File: src/rtl/pc_seq_pkg.sv
// Shared types and defaults for the program-counter sequencer.
package pc_seq_pkg;

    // Default address width when the instantiating core does not override it.
    localparam int ARG_WIDTH = 8;

    // One action per enabled edge, resolved by priority ret > call > jump > increment.
    typedef enum logic [1:0] {
        ACT_INC  = 2'd0,
        ACT_JUMP = 2'd1,
        ACT_CALL = 2'd2,
        ACT_RET  = 2'd3
    } pc_act_e;

endpackage

File: src/rtl/pc_stack.sv
// Return-address LIFO: register array plus fill pointer; reset clears only the pointer.
module pc_stack
    import pc_seq_pkg::*;
#(
    parameter int ADDR_WIDTH  = ARG_WIDTH,
    parameter int STACK_DEPTH = 8
) (
    input  logic                           CLK,
    input  logic                           RST_N,
    input  logic                           push,
    input  logic                           pop,
    input  logic [ADDR_WIDTH-1:0]          push_data,
    output logic [ADDR_WIDTH-1:0]          top,
    output logic [$clog2(STACK_DEPTH):0]   count,
    output logic                           full,
    output logic                           empty
);

    localparam int PW = $clog2(STACK_DEPTH);
    localparam int CW = PW + 1;

    logic [ADDR_WIDTH-1:0] mem_q [STACK_DEPTH];
    logic [ADDR_WIDTH-1:0] mem_d [STACK_DEPTH];
    logic [CW-1:0]         count_q;
    logic [CW-1:0]         count_d;
    logic [PW-1:0]         wr_idx;
    logic [PW-1:0]         rd_idx;

    // The pointer's low bits address the next free slot; the top entry sits one below.
    // At count == STACK_DEPTH the low bits wrap to 0, so rd_idx still lands on the last slot.
    assign wr_idx = count_q[PW-1:0];
    assign rd_idx = wr_idx - PW'(1);

    assign top   = mem_q[rd_idx];
    assign count = count_q;
    assign full  = (count_q == CW'(STACK_DEPTH));
    assign empty = (count_q == '0);

    // Next-state for pointer and array; guards keep the LIFO consistent even if misdriven.
    always_comb begin
        mem_d   = mem_q;
        count_d = count_q;
        if (push && !full) begin
            mem_d[wr_idx] = push_data;
            count_d       = count_q + CW'(1);
        end else if (pop && !empty) begin
            count_d = count_q - CW'(1);
        end
    end

    // Entry storage carries no reset; stale contents are unreachable once the pointer clears.
    always_ff @(posedge CLK) begin
        mem_q <= mem_d;
    end

    // Fill pointer with asynchronous clear.
    always_ff @(posedge CLK or negedge RST_N) begin
        if (!RST_N) begin
            count_q <= '0;
        end else begin
            count_q <= count_d;
        end
    end

endmodule

File: src/rtl/pc_seq.sv
// Program-counter sequencer: stall, reset vector, jump, and call/return via pc_stack.
module pc_seq
    import pc_seq_pkg::*;
#(
    parameter int                    ADDR_WIDTH  = ARG_WIDTH,
    parameter logic [ADDR_WIDTH-1:0] RESET_ADDR  = '0,
    parameter int                    STACK_DEPTH = 8
) (
    input  logic                  CLK,
    input  logic                  RST_N,
    input  logic                  en,
    input  logic                  jump,
    input  logic                  call,
    input  logic                  ret,
    input  logic [ADDR_WIDTH-1:0] target_addr,
    output logic [ADDR_WIDTH-1:0] counter,
    output logic                  stack_empty,
    output logic                  stack_full,
    output logic                  stack_err
);

    localparam int CW = $clog2(STACK_DEPTH) + 1;

    logic [ADDR_WIDTH-1:0] counter_q;
    logic [ADDR_WIDTH-1:0] counter_d;
    logic                  err_q;
    logic                  err_d;
    logic                  push;
    logic                  pop;
    logic [ADDR_WIDTH-1:0] push_data;
    logic [ADDR_WIDTH-1:0] stk_top;
    logic [CW-1:0]         stk_count;
    logic                  stk_full;
    logic                  stk_empty;
    logic                  can_push;
    logic                  can_pop;
    pc_act_e               act;

    pc_stack #(
        .ADDR_WIDTH  (ADDR_WIDTH),
        .STACK_DEPTH (STACK_DEPTH)
    ) u_stack (
        .CLK       (CLK),
        .RST_N     (RST_N),
        .push      (push),
        .pop       (pop),
        .push_data (push_data),
        .top       (stk_top),
        .count     (stk_count),
        .full      (stk_full),
        .empty     (stk_empty)
    );

    // Return address is the instruction after the call; wraps naturally at the top of the space.
    assign push_data = counter_q + ADDR_WIDTH'(1);
    assign can_push  = (stk_count != CW'(STACK_DEPTH));
    assign can_pop   = (stk_count != '0);

    assign counter     = counter_q;
    assign stack_empty = stk_empty;
    assign stack_full  = stk_full;
    assign stack_err   = err_q;

    // Priority decode; losing requests in the same cycle are simply dropped.
    always_comb begin
        act = ACT_INC;
        if (ret) begin
            act = ACT_RET;
        end else if (call) begin
            act = ACT_CALL;
        end else if (jump) begin
            act = ACT_JUMP;
        end
    end

    // Next counter, stack strobes and sticky error; a stalled cycle changes nothing.
    always_comb begin
        counter_d = counter_q;
        err_d     = err_q;
        push      = 1'b0;
        pop       = 1'b0;
        if (en) begin
            unique case (act)
                ACT_RET: begin
                    if (can_pop) begin
                        counter_d = stk_top;
                        pop       = 1'b1;
                    end else begin
                        counter_d = counter_q + ADDR_WIDTH'(1);
                        err_d     = 1'b1;
                    end
                end
                ACT_CALL: begin
                    counter_d = target_addr;
                    if (can_push) begin
                        push = 1'b1;
                    end else begin
                        err_d = 1'b1;
                    end
                end
                ACT_JUMP: counter_d = target_addr;
                default:  counter_d = counter_q + ADDR_WIDTH'(1);
            endcase
        end
    end

    // Counter and sticky error registers.
    always_ff @(posedge CLK or negedge RST_N) begin
        if (!RST_N) begin
            counter_q <= RESET_ADDR;
            err_q     <= 1'b0;
        end else begin
            counter_q <= counter_d;
            err_q     <= err_d;
        end
    end

endmodule
File: config.mk
export PLATFORM = ihp-sg13g2
export DESIGN_NAME = pc_seq
export DESIGN_NICKNAME = d
export VERILOG_FILES = /design/src/rtl/pc_seq_pkg.sv /design/src/rtl/pc_stack.sv /design/src/rtl/pc_seq.sv
export SDC_FILE = /design/constraint.sdc
export NUM_CORES = 1
export LEC_CHECK = 0
export ABC_CLOCK_PERIOD_IN_PS = 1050
export BUFFER_PORTS_ARGS = -buffer_cell sg13g2_buf_2
export CORE_ASPECT_RATIO = 2
export CORE_MARGIN = 20
export CORE_UTILIZATION = 30
export DETAILED_ROUTE_END_ITERATION = 10
export HOLD_SLACK_MARGIN = 0.08
export PLACE_DENSITY_LB_ADDON = 0.15
export SKIP_CTS_REPAIR_TIMING = 1
export SKIP_LAST_GASP = 1
export SYNTH_ARGS = -nofsm -noshare
export SYNTH_HDL_FRONTEND = slang
export SYNTH_SLANG_ARGS = --single-unit
File: constraint.sdc
create_clock -name CLK -period 1.05 [get_ports CLK]
set_input_delay 0.1575 -clock CLK [delete_from_list [all_inputs] [get_ports CLK]]
set_output_delay 0.1575 -clock CLK [all_outputs]
set_load 0.02 [all_outputs]
* After elaboration in Yosys (flattened, before gate mapping) *
Cells that the tools add are included.

cells by class
  equality and inequality tests = 7
  add/subtract/negate cells = 4
  reduce and logical (&&, ||, !) cells = 11
  bitwise logic cells = 2
  mux-type cells = 22
  $lt $le $gt $ge = 3

operator list
  cell                                                                   count
  64-bit bitwise mux                                                     1
  8-bit 2-to-1 mux                                                       4
  8-bit binary-select mux with 3-bit select                              1
  8-bit demux with 3-bit select                                          1
  8-bit one-hot mux with 2 select lines                                  1
  1-bit 2-to-1 mux                                                       9
  8-bit by 1-bit adder with 8-bit output (second input constant)         1
  4-bit greater-or-equal comparator (second input constant)              2
  4-bit 2-to-1 mux                                                       2
  3-bit inverter with 4-bit output                                       2
  4-bit by 1-bit adder with 4-bit output (second input constant)         1
  2-bit equality test (second input constant)                            2
  4-bit equality test (second input constant)                            1
  4-bit logical NOT                                                      1
  4-bit by 1-bit < comparator with 1-bit output (second input constant)  1
  2-bit 2-to-1 mux                                                       2
  2-bit != test (second input constant)                                  2
  4-bit != test (second input constant)                                  1
  4-bit AND reduction                                                    1
  2-bit nonzero test                                                     2
  4-bit nonzero test                                                     1
  4-bit by 1-bit subtractor with 4-bit output (second input constant)    1
  1-bit logical AND                                                      3
  3-bit by 1-bit subtractor with 3-bit output (second input constant)    1
  other kinds (4)                                                        5

storage, ports and cells
  output and inout port bits = 11
  bits in registers = 77
  input port bits = 14

* Depth between registers and ports, before layout *
Gate-level depths: netlist of the first run.

  depth after elaboration = 9
  depth in mapped cells = 8
  gate-level depth less buffers = 5

* By module *
Synthesis of the first run repeated with hierarchy kept, for this count alone.

unflattened totals
  cells, all modules = 317
  area total of the unflattened synthesis = 7148.3 um^2

modules (own cells, without submodules)
  module    area each (um^2)  times used  cells each
  pc_stack  5940.2            1           231
  pc_seq    1208.1            1           86

* Worst setup path before layout of the first run *
No wires, ideal clock.

  kind = register to register
  from = register counter_q[1] (netlist: counter[1])
  to = register counter_q[7] (netlist: counter[7])
  required time = 0.921 ns
  stages on the path, launching flop included = 6
  buffers on the path = 0
  clock period less this slack = 1.139 ns
  slack = -0.089 ns
  arrival time = 1.010 ns
  path through = dfrbpq_1 > and4_2 > and4_1 > xor2_1 > a221oi_1 > o21ai_1

between the ends
  cells in the longest elaborated chain, start to end = 3

ends and longest elaborated chain
  what                                      RTL line                     text
  start, declared                           pc_seq.sv:24                 logic [ADDR_WIDTH-1:0] counter_q;
  start signal, assigned                    pc_seq.sv:113                counter_q <= counter_d;
  8-bit by 1-bit adder with 8-bit output *  pc_seq.sv:89, pc_seq.sv:102
  8-bit 2-to-1 mux                          pc_seq.sv:85                 if (can_pop) begin
  8-bit one-hot mux with 2 select lines *   pc_seq.sv:83                 unique case (act)

Mark *: on every way between the ends. The rest lies on a longest branch, timed or not.
A chain may end at the register's enable or synchronous reset.

* Final worst setup path of the first run *
  from = register u_stack.count_q[2] (netlist: u_stack.count[2])
  to = register counter_q[2] (netlist: counter[2])

between the ends
  cells in the longest elaborated chain, start to end = 7
  elaborated cells between the ends (all ways) = 8
  classes of those cells = add/sub (1); mux (5); bitwise (1); reduce/logical (1)

ends and longest elaborated chain
  what                                                    RTL line        text
  start, declared                                         pc_stack.sv:24  logic [CW-1:0] count_q;
  start signal, assigned                                  pc_stack.sv:61  count_q <= count_d;
  3-bit by 1-bit subtractor with 3-bit output             pc_stack.sv:32  assign rd_idx = wr_idx - PW'(1);
  3-bit inverter with 4-bit output (not written as such)  pc_stack.sv:34  assign top = mem_q[rd_idx];
  8-bit binary-select mux with 3-bit select               pc_stack.sv:34
  8-bit 2-to-1 mux (not written as such) (2 in a row)     pc_stack.sv:34
  8-bit 2-to-1 mux *                                      pc_seq.sv:85
  8-bit one-hot mux with 2 select lines *                 pc_seq.sv:83

Mark *: on every way between the ends. The rest lies on a longest branch, timed or not. The select of a mux whose other input is x is not followed.

==> impl_metrics.prom, run 1 <==
# TYPE chip_impl_metric gauge
chip_impl_metric{name="syn_avg_cell_area",unit="um2"} 17.4
chip_impl_metric{name="pins_over_their_fanout_limit",unit=""} 1
chip_impl_metric{name="drv_slew",unit=""} 0
chip_impl_info{name="critPathKind",value="flip-flop to flip-flop"} 1
chip_impl_info{name="tritoncts",value="built"} 1
chip_impl_metric{name="finalSetupViolations",unit=""} 33
chip_impl_metric{name="initial_cell_density_of_the_core",unit="%"} 30.7
chip_impl_metric{name="timing.fmax",unit="MHz"} 850
chip_impl_metric{name="period_share",unit="%"} 112
chip_impl_metric{name="insertion_delay",unit="ns"} 0.30
chip_impl_metric{name="power.static_leakage",unit="nW"} 905
chip_impl_info{name="timing.hold.worst.start",value="target_addr[4]"} 1
chip_impl_metric{name="fp.dieH",unit="um"} 260
chip_impl_metric{name="required_time_reported_for_the_critical_path_endpoint",unit="ns"} 1.21
chip_impl_metric{name="drt_iter0_drc",unit=""} 196
chip_impl_metric{name="metal2_routed_wirelength_after_detailed_routing",unit="um"} 9290
chip_impl_info{name="crit_top_cell",value="sg13g2_buf_1"} 1
chip_impl_info{name="netlist.top_cell.by_area",value="sg13g2_dfrbpq_1"} 1
chip_impl_metric{name="core_area",unit="mm2"} 0.0236
chip_impl_metric{name="detailroute.wirelength.metal3",unit="um"} 6030
chip_impl_metric{name="syn-cell-area",unit="mm2"} 0.00724
chip_impl_metric{name="layout_setup_ws",unit="ns"} -0.127
chip_impl_metric{name="synth-seq-area-share",unit="%"} 52.1
chip_impl_metric{name="ios",unit=""} 25
chip_impl_metric{name="multi_input_area",unit="mm2"} 0.00319
chip_impl_info{name="rsz0062_at_grt",value="yes"} 1
chip_impl_metric{name="die_area",unit="mm2"} 0.0389
chip_impl_metric{name="fp.dieW",unit="um"} 150
chip_impl_metric{name="yosysWarnings",unit=""} 1
chip_impl_metric{name="max-clock-path-buffers",unit=""} 2
chip_impl_info{name="critical_path.endpoint_type",value="flip-flop"} 1
chip_impl_metric{name="drc_viols",unit=""} 0
chip_impl_metric{name="port-buffer-count",unit=""} 24
chip_impl_metric{name="drt_first_pass_iters",unit=""} 4
chip_impl_info{name="reg2reg_from",value="u_stack.count[2]$_DFFE_PN0P_"} 1
chip_impl_info{name="cts_root_buf",value="sg13g2_buf_8"} 1
chip_impl_metric{name="grt_pass1_wl",unit="um"} 24400
chip_impl_metric{name="overall_overflow_remaining_after_global_route",unit=""} 0
chip_impl_metric{name="power_density",unit="mW/mm2"} 1460
chip_impl_metric{name="overall_global_routing_usage",unit="%"} 5.89
chip_impl_metric{name="number_of_antenna_violations_at_the_first_check_in_global_routing",unit=""} 0
chip_impl_metric{name="postSynthRegisterBits",unit=""} 77
chip_impl_info{name="worst_hold_path_class",value="primary input to flip-flop"} 1
chip_impl_info{name="critical_path.cell_chain",value="buf_1 > nor4_2 > nand2b_2 > buf_1 > buf_1 > a21o_1 > a22oi_1"} 1
chip_impl_metric{name="share_of_cells_above_drive_strength_1",unit="%"} 30.4
chip_impl_metric{name="totalWireLength",unit="um"} 16600
chip_impl_metric{name="diodes",unit=""} 0
chip_impl_metric{name="critical_path_arrival",unit="ns"} 1.33
chip_impl_metric{name="final_nets",unit=""} 623
chip_impl_info{name="run_status",value="finished, violations left"} 1
chip_impl_metric{name="timing.max_slew.rel_slack",unit="%"} 92.4
chip_impl_metric{name="grt_pass1_vias",unit=""} 3399
chip_impl_metric{name="sequential_cell_area",unit="mm2"} 0.00378
chip_impl_metric{name="grt_start_max_net_pins",unit=""} 17
chip_impl_metric{name="cts_buffers",unit=""} 17
chip_impl_metric{name="nFillCells",unit=""} 1446
chip_impl_metric{name="wl_per_cell",unit="um"} 26.7
chip_impl_metric{name="ant_nets",unit=""} 0
chip_impl_metric{name="clock_pin_slew_on_the_worst_setup_and_hold_paths",unit="ns"} 0.03
chip_impl_metric{name="fin_util",unit="%"} 43.8
chip_impl_info{name="timing.critical_path.slowest_stage_cell",value="sg13g2_dfrbpq_2"} 1
chip_impl_metric{name="post-route-min-period",unit="ns"} 1.18
chip_impl_metric{name="clock_skew_after_layout",unit="ns"} 0.00702
chip_impl_metric{name="critical-path-max-stage-delay",unit="ns"} 0.21
chip_impl_metric{name="path_max_fanout",unit=""} 4
chip_impl_metric{name="floorplan.rows",unit=""} 57
chip_impl_metric{name="cp_num_buf_inv",unit=""} 3
chip_impl_metric{name="stdcell_area",unit="mm2"} 0.0103
chip_impl_info{name="cp-start-kind",value="flip-flop"} 1
chip_impl_info{name="leading_register_cell_type_out_of_synthesis",value="sg13g2_dfrbpq_1"} 1
chip_impl_metric{name="ir_worst_vdd",unit="V"} 0.0248
chip_impl_info{name="synthTopCellsByArea",value="sg13g2_dfrbpq_1 (52%), sg13g2_a21oi_1 (7.1%), sg13g2_nor2_1 (6.0%), sg13g2_mux2_1 (4.0%), sg13g2_o21ai_1 (3.4%)"} 1
chip_impl_metric{name="hold_viol_final",unit=""} 0
chip_impl_metric{name="worst_slew_pin_slew",unit="ns"} 0.191
chip_impl_info{name="crit_start",value="u_stack.count[2]$_DFFE_PN0P_"} 1
chip_impl_metric{name="netlist.area_leader.share",unit="%"} 52.1
chip_impl_metric{name="cts_sinks",unit=""} 77
chip_impl_metric{name="synth_cell_type_count",unit=""} 35
chip_impl_metric{name="metal4_wirelength",unit="um"} 1280
chip_impl_metric{name="dpl_cell_area",unit="mm2"} 0.00859
chip_impl_metric{name="area_delta_synth_final",unit="%"} 42.7
chip_impl_metric{name="fin_total_pwr",unit="mW"} 15.1
chip_impl_metric{name="avgViaCountPerCell",unit=""} 5.66
chip_impl_metric{name="timing.setup.tns",unit="ns"} -1.14
chip_impl_metric{name="nWellTaps",unit=""} 0
chip_impl_metric{name="htreeDepth",unit=""} 4
chip_impl_info{name="path_delay_family",value="simple AND/OR/NAND/NOR gates"} 1
chip_impl_info{name="failed_checks",value="fanout limit, setup timing"} 1
chip_impl_metric{name="place_worst_setup_slack",unit="ns"} -0.173
chip_impl_metric{name="routed-via-count",unit=""} 3523
chip_impl_info{name="most-common-layout-cells",value="sg13g2_dfrbpq_1 (70), sg13g2_tiehi (64), sg13g2_buf_1 (57)"} 1
chip_impl_metric{name="half_perimeter_wire_length_of_the_detailed_placement_result",unit="um"} 12700
chip_impl_info{name="layout_commonest_cell",value="sg13g2_dfrbpq_1"} 1
chip_impl_metric{name="number_of_max_capacitance_violations_reported",unit=""} 0
chip_impl_metric{name="globalplace.congestion",unit=""} 0.453
chip_impl_metric{name="synthCells",unit=""} 416
[layout make-up]
| type | count | area share, % |
|---|---|---|
| Sequential cell | 77 | 36.6 |
| Inverter | 17 | 0.913 |
| Clock buffer | 29 | 8.09 |
| Clock inverter | 3 | 0.158 |
| Timing Repair Buffer | 142 | 18.9 |
| Multi-Input combinational cell | 290 | 30.8 |
| Tie cell | 64 | 4.49 |
[cells by family after synthesis]
kind of cell              Yosys count  synth area share, %
and+or+nand+nor                   143                 16.7
AOI/OAI and AO/OA                 115                 15.6
DFF                                77                 52.1
buffers and inverters              48                 7.36
muxes                              19                 5.59
xor gates and xnor gates           13                 2.60
other                               1                0.100
[state kept, by name, summed over array words and instances (netlist names)]
register       count
stack_err          1
u_stack.count      4
u_stack.mem_q     64
counter            8
[synthesized netlist by cell type, drive strengths merged, types with 3 or more instances]
cell     n
xnor2    9
or2      3
nor2b   13
mux2    16
nor2    61
nand3   13
nand2   20
a22oi   21
dfrbpq  77
a221oi   8
xor2     4
inv     17
o21ai   27
and2    14
a21oi   57
buf     31
nand2b   8
mux4     3
[worst paths after layout]
kind / to / slack, ns / depth (start not counted)
max: counter[2]$_DFFE_PN0P_ / -0.13 / 7
min: counter[4]$_DFFE_PN0P_ / 0.10 / 3
max reg2reg: counter[2]$_DFFE_PN0P_ / -0.13 / 7
min reg2reg: u_stack.mem_q[62]$_DFFE_PP_ / 0.29 / 2
max in group asynchronous: u_stack.count[1]$_DFFE_PN0P_ / 0.39 / 3
min in group asynchronous: counter[2]$_DFFE_PN0P_ / 0.48 / 2
[through the flow]
stage / instances / hold WS (ns)
finish: 622 / 0.105
global route: 622 / 0.100
CTS: 601 / 0.0700
detailed placement: 569 / 0.278
global placement: 569 / 0.274
floorplan: 479 / 0.255
[power breakdown]
part | internal (mW) | switching, mW
Combinational | 2.63 | 2.48
Sequential | 5.90 | 0.587
Clock | 2.41 | 1.05
Total | 10.9 | 4.12
[layer usage]
metal	GRT usage, %	part of all wire (%)
Metal4	0.115	7.7
Metal2	16.8	56
Metal3	7.54	36
Metal5	0	0
[worst register-to-register path: cells and delay by family, from the launching register on]
| family | cells | stage delay (ns) |
|---|---|---|
| compound gates | 2 | 0.19 |
| simple gates | 2 | 0.39 |
| buf+inv | 3 | 0.26 |
| flops | 1 | 0.21 |
No activity file was read; power rests on OpenSTA's default activity.
==> run 2: changes to the inputs <==
--- a/config.mk
+++ b/config.mk
@@ -17,2 +17,3 @@
 export SKIP_LAST_GASP = 1
+export SLEW_MARGIN = 5
 export SYNTH_ARGS = -nofsm -noshare
==> constraint.sdc (replaced) <==
create_clock -name CLK -period 1.05 [get_ports CLK]
set_input_delay 0.105 -clock CLK [delete_from_list [all_inputs] [get_ports CLK]]
set_output_delay 0.105 -clock CLK [all_outputs]
set_load 0.02 [all_outputs]
==> impl_metrics.prom, run 2 (synthesis gave the netlist of run 1 again) <==
# TYPE chip_impl_metric gauge
chip_impl_metric{name="critical-path-max-stage-delay",unit="ns"} 0.22
chip_impl_info{name="rsz0062_at_grt",value="yes"} 1
chip_impl_metric{name="sequential_cell_area",unit="mm2"} 0.00378
chip_impl_metric{name="drt_first_pass_iters",unit=""} 4
chip_impl_metric{name="overall_global_routing_usage",unit="%"} 5.89
chip_impl_info{name="layout_commonest_cell",value="sg13g2_dfrbpq_1"} 1
chip_impl_metric{name="grt_pass1_wl",unit="um"} 24400
chip_impl_metric{name="clock_pin_slew_on_the_worst_setup_and_hold_paths",unit="ns"} 0.03
chip_impl_metric{name="ir_worst_vdd",unit="V"} 0.0242
chip_impl_metric{name="required_time_reported_for_the_critical_path_endpoint",unit="ns"} 0.94
chip_impl_metric{name="clock_skew_after_layout",unit="ns"} 0.00749
chip_impl_metric{name="floorplan.rows",unit=""} 57
chip_impl_metric{name="overall_overflow_remaining_after_global_route",unit=""} 0
chip_impl_info{name="registers.top_by_ff_count",value="u_stack.mem_q"} 1
chip_impl_metric{name="finalHoldWorstSlack",unit="ns"} 0.101
chip_impl_metric{name="port-buffer-count",unit=""} 24
chip_impl_metric{name="max-clock-path-buffers",unit=""} 2
chip_impl_metric{name="multi_input_area",unit="mm2"} 0.00316
chip_impl_info{name="critPathKind",value="flip-flop to output port"} 1
chip_impl_metric{name="period_share",unit="%"} 108
chip_impl_metric{name="wl_per_cell",unit="um"} 26.6
chip_impl_metric{name="globalplace.congestion",unit=""} 0.453
chip_impl_metric{name="insertion_delay",unit="ns"} 0.30
chip_impl_info{name="run_status",value="finished, violations left"} 1
chip_impl_info{name="cts_root_buf",value="sg13g2_buf_8"} 1
chip_impl_metric{name="core_area",unit="mm2"} 0.0236
chip_impl_metric{name="htreeDepth",unit=""} 4
chip_impl_metric{name="ant_nets",unit=""} 0
chip_impl_metric{name="place_worst_setup_slack",unit="ns"} -0.176
chip_impl_metric{name="avgViaCountPerCell",unit=""} 5.74
chip_impl_metric{name="cts_buffers",unit=""} 17
chip_impl_info{name="failed_checks",value="fanout limit, setup timing"} 1
chip_impl_metric{name="cts_sinks",unit=""} 77
chip_impl_info{name="critical_path.endpoint_type",value="output port"} 1
chip_impl_metric{name="share_of_cells_above_drive_strength_1",unit="%"} 26.8
chip_impl_metric{name="largest_reg_flops",unit=""} 64
chip_impl_metric{name="initial_cell_density_of_the_core",unit="%"} 30.7
chip_impl_metric{name="die_area",unit="mm2"} 0.0389
chip_impl_metric{name="drc_viols",unit=""} 0
chip_impl_metric{name="timing.fmax",unit="MHz"} 882
chip_impl_metric{name="number_of_max_capacitance_violations_reported",unit=""} 0
chip_impl_info{name="worst_hold_path_class",value="primary input to flip-flop"} 1
chip_impl_metric{name="worst_slew_pin_slew",unit="ns"} 0.218
chip_impl_metric{name="power.static_leakage",unit="nW"} 912
chip_impl_info{name="most-common-layout-cells",value="sg13g2_dfrbpq_1 (70), sg13g2_buf_1 (66), sg13g2_tiehi (64)"} 1
chip_impl_metric{name="number_of_antenna_violations_at_the_first_check_in_global_routing",unit=""} 0
chip_impl_info{name="tritoncts",value="built"} 1
chip_impl_metric{name="path_max_fanout",unit=""} 6
chip_impl_metric{name="final_nets",unit=""} 625
chip_impl_metric{name="timing.max_slew.rel_slack",unit="%"} 91.3
chip_impl_metric{name="nWellTaps",unit=""} 0
chip_impl_metric{name="grt_pass1_vias",unit=""} 3497
chip_impl_metric{name="power_density",unit="mW/mm2"} 1450
chip_impl_metric{name="layout_setup_ws",unit="ns"} -0.0831
chip_impl_metric{name="hold_viol_final",unit=""} 0
chip_impl_metric{name="drt_iter0_drc",unit=""} 278
chip_impl_metric{name="pins_over_their_fanout_limit",unit=""} 1
chip_impl_metric{name="finalSetupViolations",unit=""} 34
chip_impl_metric{name="area_delta_synth_final",unit="%"} 40.1
chip_impl_metric{name="diodes",unit=""} 0
chip_impl_info{name="crit_top_cell",value="sg13g2_buf_8"} 1
chip_impl_metric{name="fp.dieH",unit="um"} 260
chip_impl_metric{name="nFillCells",unit=""} 1458
chip_impl_metric{name="grt_start_max_net_pins",unit=""} 17
chip_impl_metric{name="fp.dieW",unit="um"} 150
chip_impl_info{name="critical_path.cell_chain",value="buf_8 > nor3_2 > buf_8 > and2_1 > buf_8"} 1
chip_impl_metric{name="half_perimeter_wire_length_of_the_detailed_placement_result",unit="um"} 12900
chip_impl_metric{name="drv_slew",unit=""} 0
chip_impl_metric{name="totalWireLength",unit="um"} 16600
chip_impl_info{name="cp-start-kind",value="flip-flop"} 1
chip_impl_metric{name="routed-via-count",unit=""} 3580
chip_impl_info{name="timing.critical_path.slowest_stage_cell",value="sg13g2_dfrbpq_2"} 1
chip_impl_metric{name="post-route-min-period",unit="ns"} 1.13
chip_impl_metric{name="timing.setup.tns",unit="ns"} -1.13
chip_impl_metric{name="fin_util",unit="%"} 43.1
chip_impl_metric{name="critical_path_arrival",unit="ns"} 1.03
chip_impl_metric{name="ios",unit=""} 25
run 2: changes by cell type in the layout (fill, tap and decap cells not counted), moves of 6 or more:
cell and delta:
sg13g2_buf_1 +9, sg13g2_buf_8 -11, sg13g2_nor2_1 +6, sg13g2_nor2_2 -6
run 2: worst paths after layout:
path | from | end | depth (start not counted) | slack (ns)
max in group asynchronous | RST_N | counter[7]$_DFFE_PN0P_ | 3 | 0.43
worst max-delay path | u_stack.count[0]$_DFFE_PN0P_ | stack_full | 5 | -0.08
worst min-delay path | target_addr[0] | counter[0]$_DFFE_PN0P_ | 3 | 0.10
min in group asynchronous | RST_N | stack_err$_DFFE_PN0P_ | 2 | 0.42
worst max register to register | u_stack.count[2]$_DFFE_PN0P_ | counter[1]$_DFFE_PN0P_ | 7 | -0.08
worst min register to register | u_stack.mem_q[60]$_DFFE_PP_ | u_stack.mem_q[60]$_DFFE_PP_ | 2 | 0.28
run 2: layout make-up:
type | instances | share of cell area [%]
sequential | 77 | 37.3
multi-input combinational | 290 | 31.1
timing repair buffer | 144 | 17.7
clock buffer | 29 | 8.24
tie | 64 | 4.58
inverter | 17 | 0.929
clock inverter | 3 | 0.161
run 2: worst max-delay path: cells and delay by family (launching register included):
kind / cells / cell delay, ns
AND/OR/NAND/NOR: 2 / 0.23
flip-flops: 1 / 0.22
buffers and inverters: 3 / 0.29
run 2: power breakdown:
part	switching (mW)	total, mW	internal (mW)
combinational	2.45	4.83	2.38
sequential	0.590	6.49	5.90
clock	1.02	3.44	2.41
run 2: metrics by stage:
step,area [um2],power (mW),instances
2_1_floorplan,7720,8.97,479
6_report,10200,14.8,624
3_3_place_gp,8590,10.7,571
5_1_grt,10200,15.5,624
4_1_cts,9440,14.2,603
3_5_place_dp,8590,10.7,571
run 2: routing by layer:
layer / GRT usage [%] / routed length, um
Metal5: 0 / 28
Metal4: 0.172 / 540
Metal3: 7.58 / 6010
Metal2: 16.7 / 10000
==> run 3: changes to the inputs <==
Settings changed: REMOVE_ABC_BUFFERS from default to 1.
==> impl_metrics.prom, run 3 (synthesis gave the netlist of run 1 again) <==
# TYPE chip_impl_metric gauge
chip_impl_metric{name="largest_reg_flops",unit=""} 64
chip_impl_metric{name="switching_share",unit="%"} 26.9
chip_impl_metric{name="globalplace.congestion",unit=""} 0.477
chip_impl_metric{name="avgViaCountPerCell",unit=""} 5.78
chip_impl_metric{name="grt_start_max_net_pins",unit=""} 17
chip_impl_metric{name="clock_pin_slew_on_the_worst_setup_and_hold_paths",unit="ns"} 0.03
chip_impl_metric{name="drt_first_pass_iters",unit=""} 4
chip_impl_metric{name="floorplan.rows",unit=""} 57
chip_impl_info{name="cts_root_buf",value="sg13g2_buf_8"} 1
chip_impl_metric{name="path_max_fanout",unit=""} 8
chip_impl_metric{name="port-buffer-count",unit=""} 24
chip_impl_metric{name="place_worst_setup_slack",unit="ns"} -0.225
chip_impl_metric{name="nWellTaps",unit=""} 0
chip_impl_info{name="run_status",value="finished, violations left"} 1
chip_impl_metric{name="critical_path_arrival",unit="ns"} 1.00
chip_impl_metric{name="cellInternalPower",unit="mW"} 10.6
chip_impl_metric{name="holdPathStages",unit=""} 3
chip_impl_info{name="tritoncts",value="built"} 1
chip_impl_metric{name="fp.dieW",unit="um"} 150
chip_impl_metric{name="critical-path-max-stage-delay",unit="ns"} 0.21
chip_impl_metric{name="post-route-min-period",unit="ns"} 1.10
chip_impl_metric{name="routed-via-count",unit=""} 3508
chip_impl_metric{name="combinational_cell_fraction_of_total_power",unit="%"} 33.2
chip_impl_metric{name="grt_pass1_vias",unit=""} 3509
chip_impl_info{name="layout_commonest_cell",value="sg13g2_dfrbpq_1"} 1
chip_impl_metric{name="wl_per_cell",unit="um"} 27.4
chip_impl_metric{name="drv_slew",unit=""} 0
chip_impl_info{name="timing.critical_path.slowest_stage_cell",value="sg13g2_dfrbpq_2"} 1
chip_impl_metric{name="grt_pass1_wl",unit="um"} 25000
chip_impl_metric{name="timing.setup.tns",unit="ns"} -0.370
chip_impl_metric{name="clock_skew_after_layout",unit="ns"} 0.00758
chip_impl_metric{name="share_clk_of_total_power",unit="%"} 22.5
chip_impl_metric{name="number_of_antenna_violations_at_the_first_check_in_global_routing",unit=""} 0
chip_impl_info{name="critPathKind",value="flip-flop to output port"} 1
chip_impl_metric{name="number_of_max_capacitance_violations_reported",unit=""} 0
chip_impl_metric{name="power_density",unit="mW/mm2"} 1480
chip_impl_metric{name="cts_sinks",unit=""} 77
chip_impl_metric{name="metal4_wirelength",unit="um"} 361
chip_impl_metric{name="initial_cell_density_of_the_core",unit="%"} 30.7
chip_impl_metric{name="detailroute.wirelength.metal3",unit="um"} 6600
chip_impl_info{name="rsz0062_at_grt",value="yes"} 1
chip_impl_metric{name="power_share_of_the_sequential_group",unit="%"} 44.3
chip_impl_metric{name="cts_buffers",unit=""} 17
chip_impl_info{name="worst_hold_path_class",value="primary input to flip-flop"} 1
chip_impl_info{name="crit_top_cell",value="sg13g2_buf_8"} 1
chip_impl_metric{name="ios",unit=""} 25
chip_impl_metric{name="half_perimeter_wire_length_of_the_detailed_placement_result",unit="um"} 13100
chip_impl_metric{name="die_area",unit="mm2"} 0.0389
chip_impl_metric{name="layout_setup_ws",unit="ns"} -0.0512
chip_impl_info{name="registers.top_by_ff_count",value="u_stack.mem_q"} 1
chip_impl_metric{name="period_share",unit="%"} 105
chip_impl_metric{name="max-clock-path-buffers",unit=""} 2
chip_impl_metric{name="metal2_routed_wirelength_after_detailed_routing",unit="um"} 9640
chip_impl_metric{name="worst_slew_pin_slew",unit="ns"} 0.220
chip_impl_info{name="most-common-layout-cells",value="sg13g2_dfrbpq_1 (74), sg13g2_tiehi (64), sg13g2_nor2_1 (59)"} 1
chip_impl_metric{name="htreeDepth",unit=""} 4
chip_impl_metric{name="ir_worst_vdd",unit="V"} 0.0142
chip_impl_metric{name="diodes",unit=""} 0
chip_impl_metric{name="fp.dieH",unit="um"} 260
chip_impl_metric{name="area_delta_synth_final",unit="%"} 35.6
chip_impl_metric{name="fin_util",unit="%"} 41.7
chip_impl_info{name="failed_checks",value="fanout limit, setup timing"} 1
chip_impl_info{name="cp-start-kind",value="flip-flop"} 1
chip_impl_metric{name="insertion_delay",unit="ns"} 0.30
chip_impl_metric{name="ant_nets",unit=""} 0
chip_impl_metric{name="share_of_cells_above_drive_strength_1",unit="%"} 21.6
chip_impl_metric{name="overall_overflow_remaining_after_global_route",unit=""} 0
chip_impl_metric{name="core_area",unit="mm2"} 0.0236
chip_impl_info{name="topRoutingLayerUsed",value="Metal4"} 1
chip_impl_metric{name="totalWireLength",unit="um"} 16600
chip_impl_metric{name="timing.fmax",unit="MHz"} 908
chip_impl_metric{name="final_nets",unit=""} 620
chip_impl_metric{name="total_switching_power",unit="mW"} 3.91
chip_impl_metric{name="pins_over_their_fanout_limit",unit=""} 1
chip_impl_metric{name="timing.max_slew.rel_slack",unit="%"} 91.2
chip_impl_metric{name="fin_total_pwr",unit="mW"} 14.5
chip_impl_metric{name="r2r.worst_path.cells",unit=""} 7
chip_impl_metric{name="overall_global_routing_usage",unit="%"} 5.97
chip_impl_info{name="critical_path.cell_chain",value="buf_8 > nor3_2 > buf_2 > and2_1 > buf_8"} 1
chip_impl_metric{name="drc_viols",unit=""} 0
chip_impl_metric{name="power.static_leakage",unit="nW"} 929
chip_impl_info{name="critical_path.endpoint_type",value="output port"} 1
chip_impl_metric{name="hold_viol_final",unit=""} 0
chip_impl_metric{name="required_time_reported_for_the_critical_path_endpoint",unit="ns"} 0.94
chip_impl_metric{name="drt_iter0_drc",unit=""} 174
chip_impl_metric{name="finalSetupViolations",unit=""} 14
-- run 3: cell types whose count changed in the layout (fill, tap and decap cells not counted), sizes merged --
cell and change:
buf -15, dlygate4sd3 -2
-- run 3: layer usage --
layer / global-route usage (%) / vias up
Metal3: 8.36 / 58
Metal4: 0 / 0
Metal1: - / 1818
Metal5: 0 / -
Metal2: 16.3 / 1632
-- run 3: final timing paths --
kind	start	end	slack, ns
worst max-delay path	u_stack.count[1]$_DFFE_PN0P_	stack_full	-0.05
worst max register to register	u_stack.count[1]$_DFFE_PN0P_	counter[1]$_DFFE_PN0P_	-0.05
max in group asynchronous	RST_N	counter[7]$_DFFE_PN0P_	0.41
worst min register to register	u_stack.mem_q[61]$_DFFE_PP_	u_stack.mem_q[61]$_DFFE_PP_	0.29
min in group asynchronous	RST_N	counter[5]$_DFFE_PN0P_	0.41
worst min-delay path	target_addr[3]	counter[3]$_DFFE_PN0P_	0.07
-- run 3: power by group through the flow --
| stage | sequential, mW | clock [mW] | combinational (mW) |
|---|---|---|---|
| 4_1_cts | 6.42 | 3.33 | 4.35 |
| 6_report | 6.44 | 3.27 | 4.83 |
| 3_5_place_dp | 6.45 | 0 | 4.32 |
| 5_1_grt | 6.54 | 3.45 | 5.29 |
| 2_1_floorplan | 6.59 | 0 | 2.14 |
| 3_3_place_gp | 6.43 | 0 | 4.28 |
-- run 3: stage by stage --
step / std cells / hold slack [ns] / area, um2
2_1_floorplan: 448 / 0.202 / 7260
3_3_place_gp: 568 / 0.272 / 8520
3_5_place_dp: 568 / 0.278 / 8520
4_1_cts: 588 / 0.0131 / 9280
5_1_grt: 607 / 0.0821 / 9820
6_report: 607 / 0.0703 / 9820
-- run 3: worst max-delay path, delay by kind of cell, from the launching register on --
family | cells | cell delay (ns)
buffers and inverters | 3 | 0.29
DFF | 1 | 0.21
and+or+nand+nor | 2 | 0.21
-- run 3: final cells by class --
class,instances,area [um2]
Fill cell,1476,13800
Sequential cell,77,3780
Multi-Input combinational cell,290,2980
Timing Repair Buffer,139,1740
Clock buffer,17,749
Tie cell,64,464
Inverter,17,94.3
Clock inverter,3,16.3
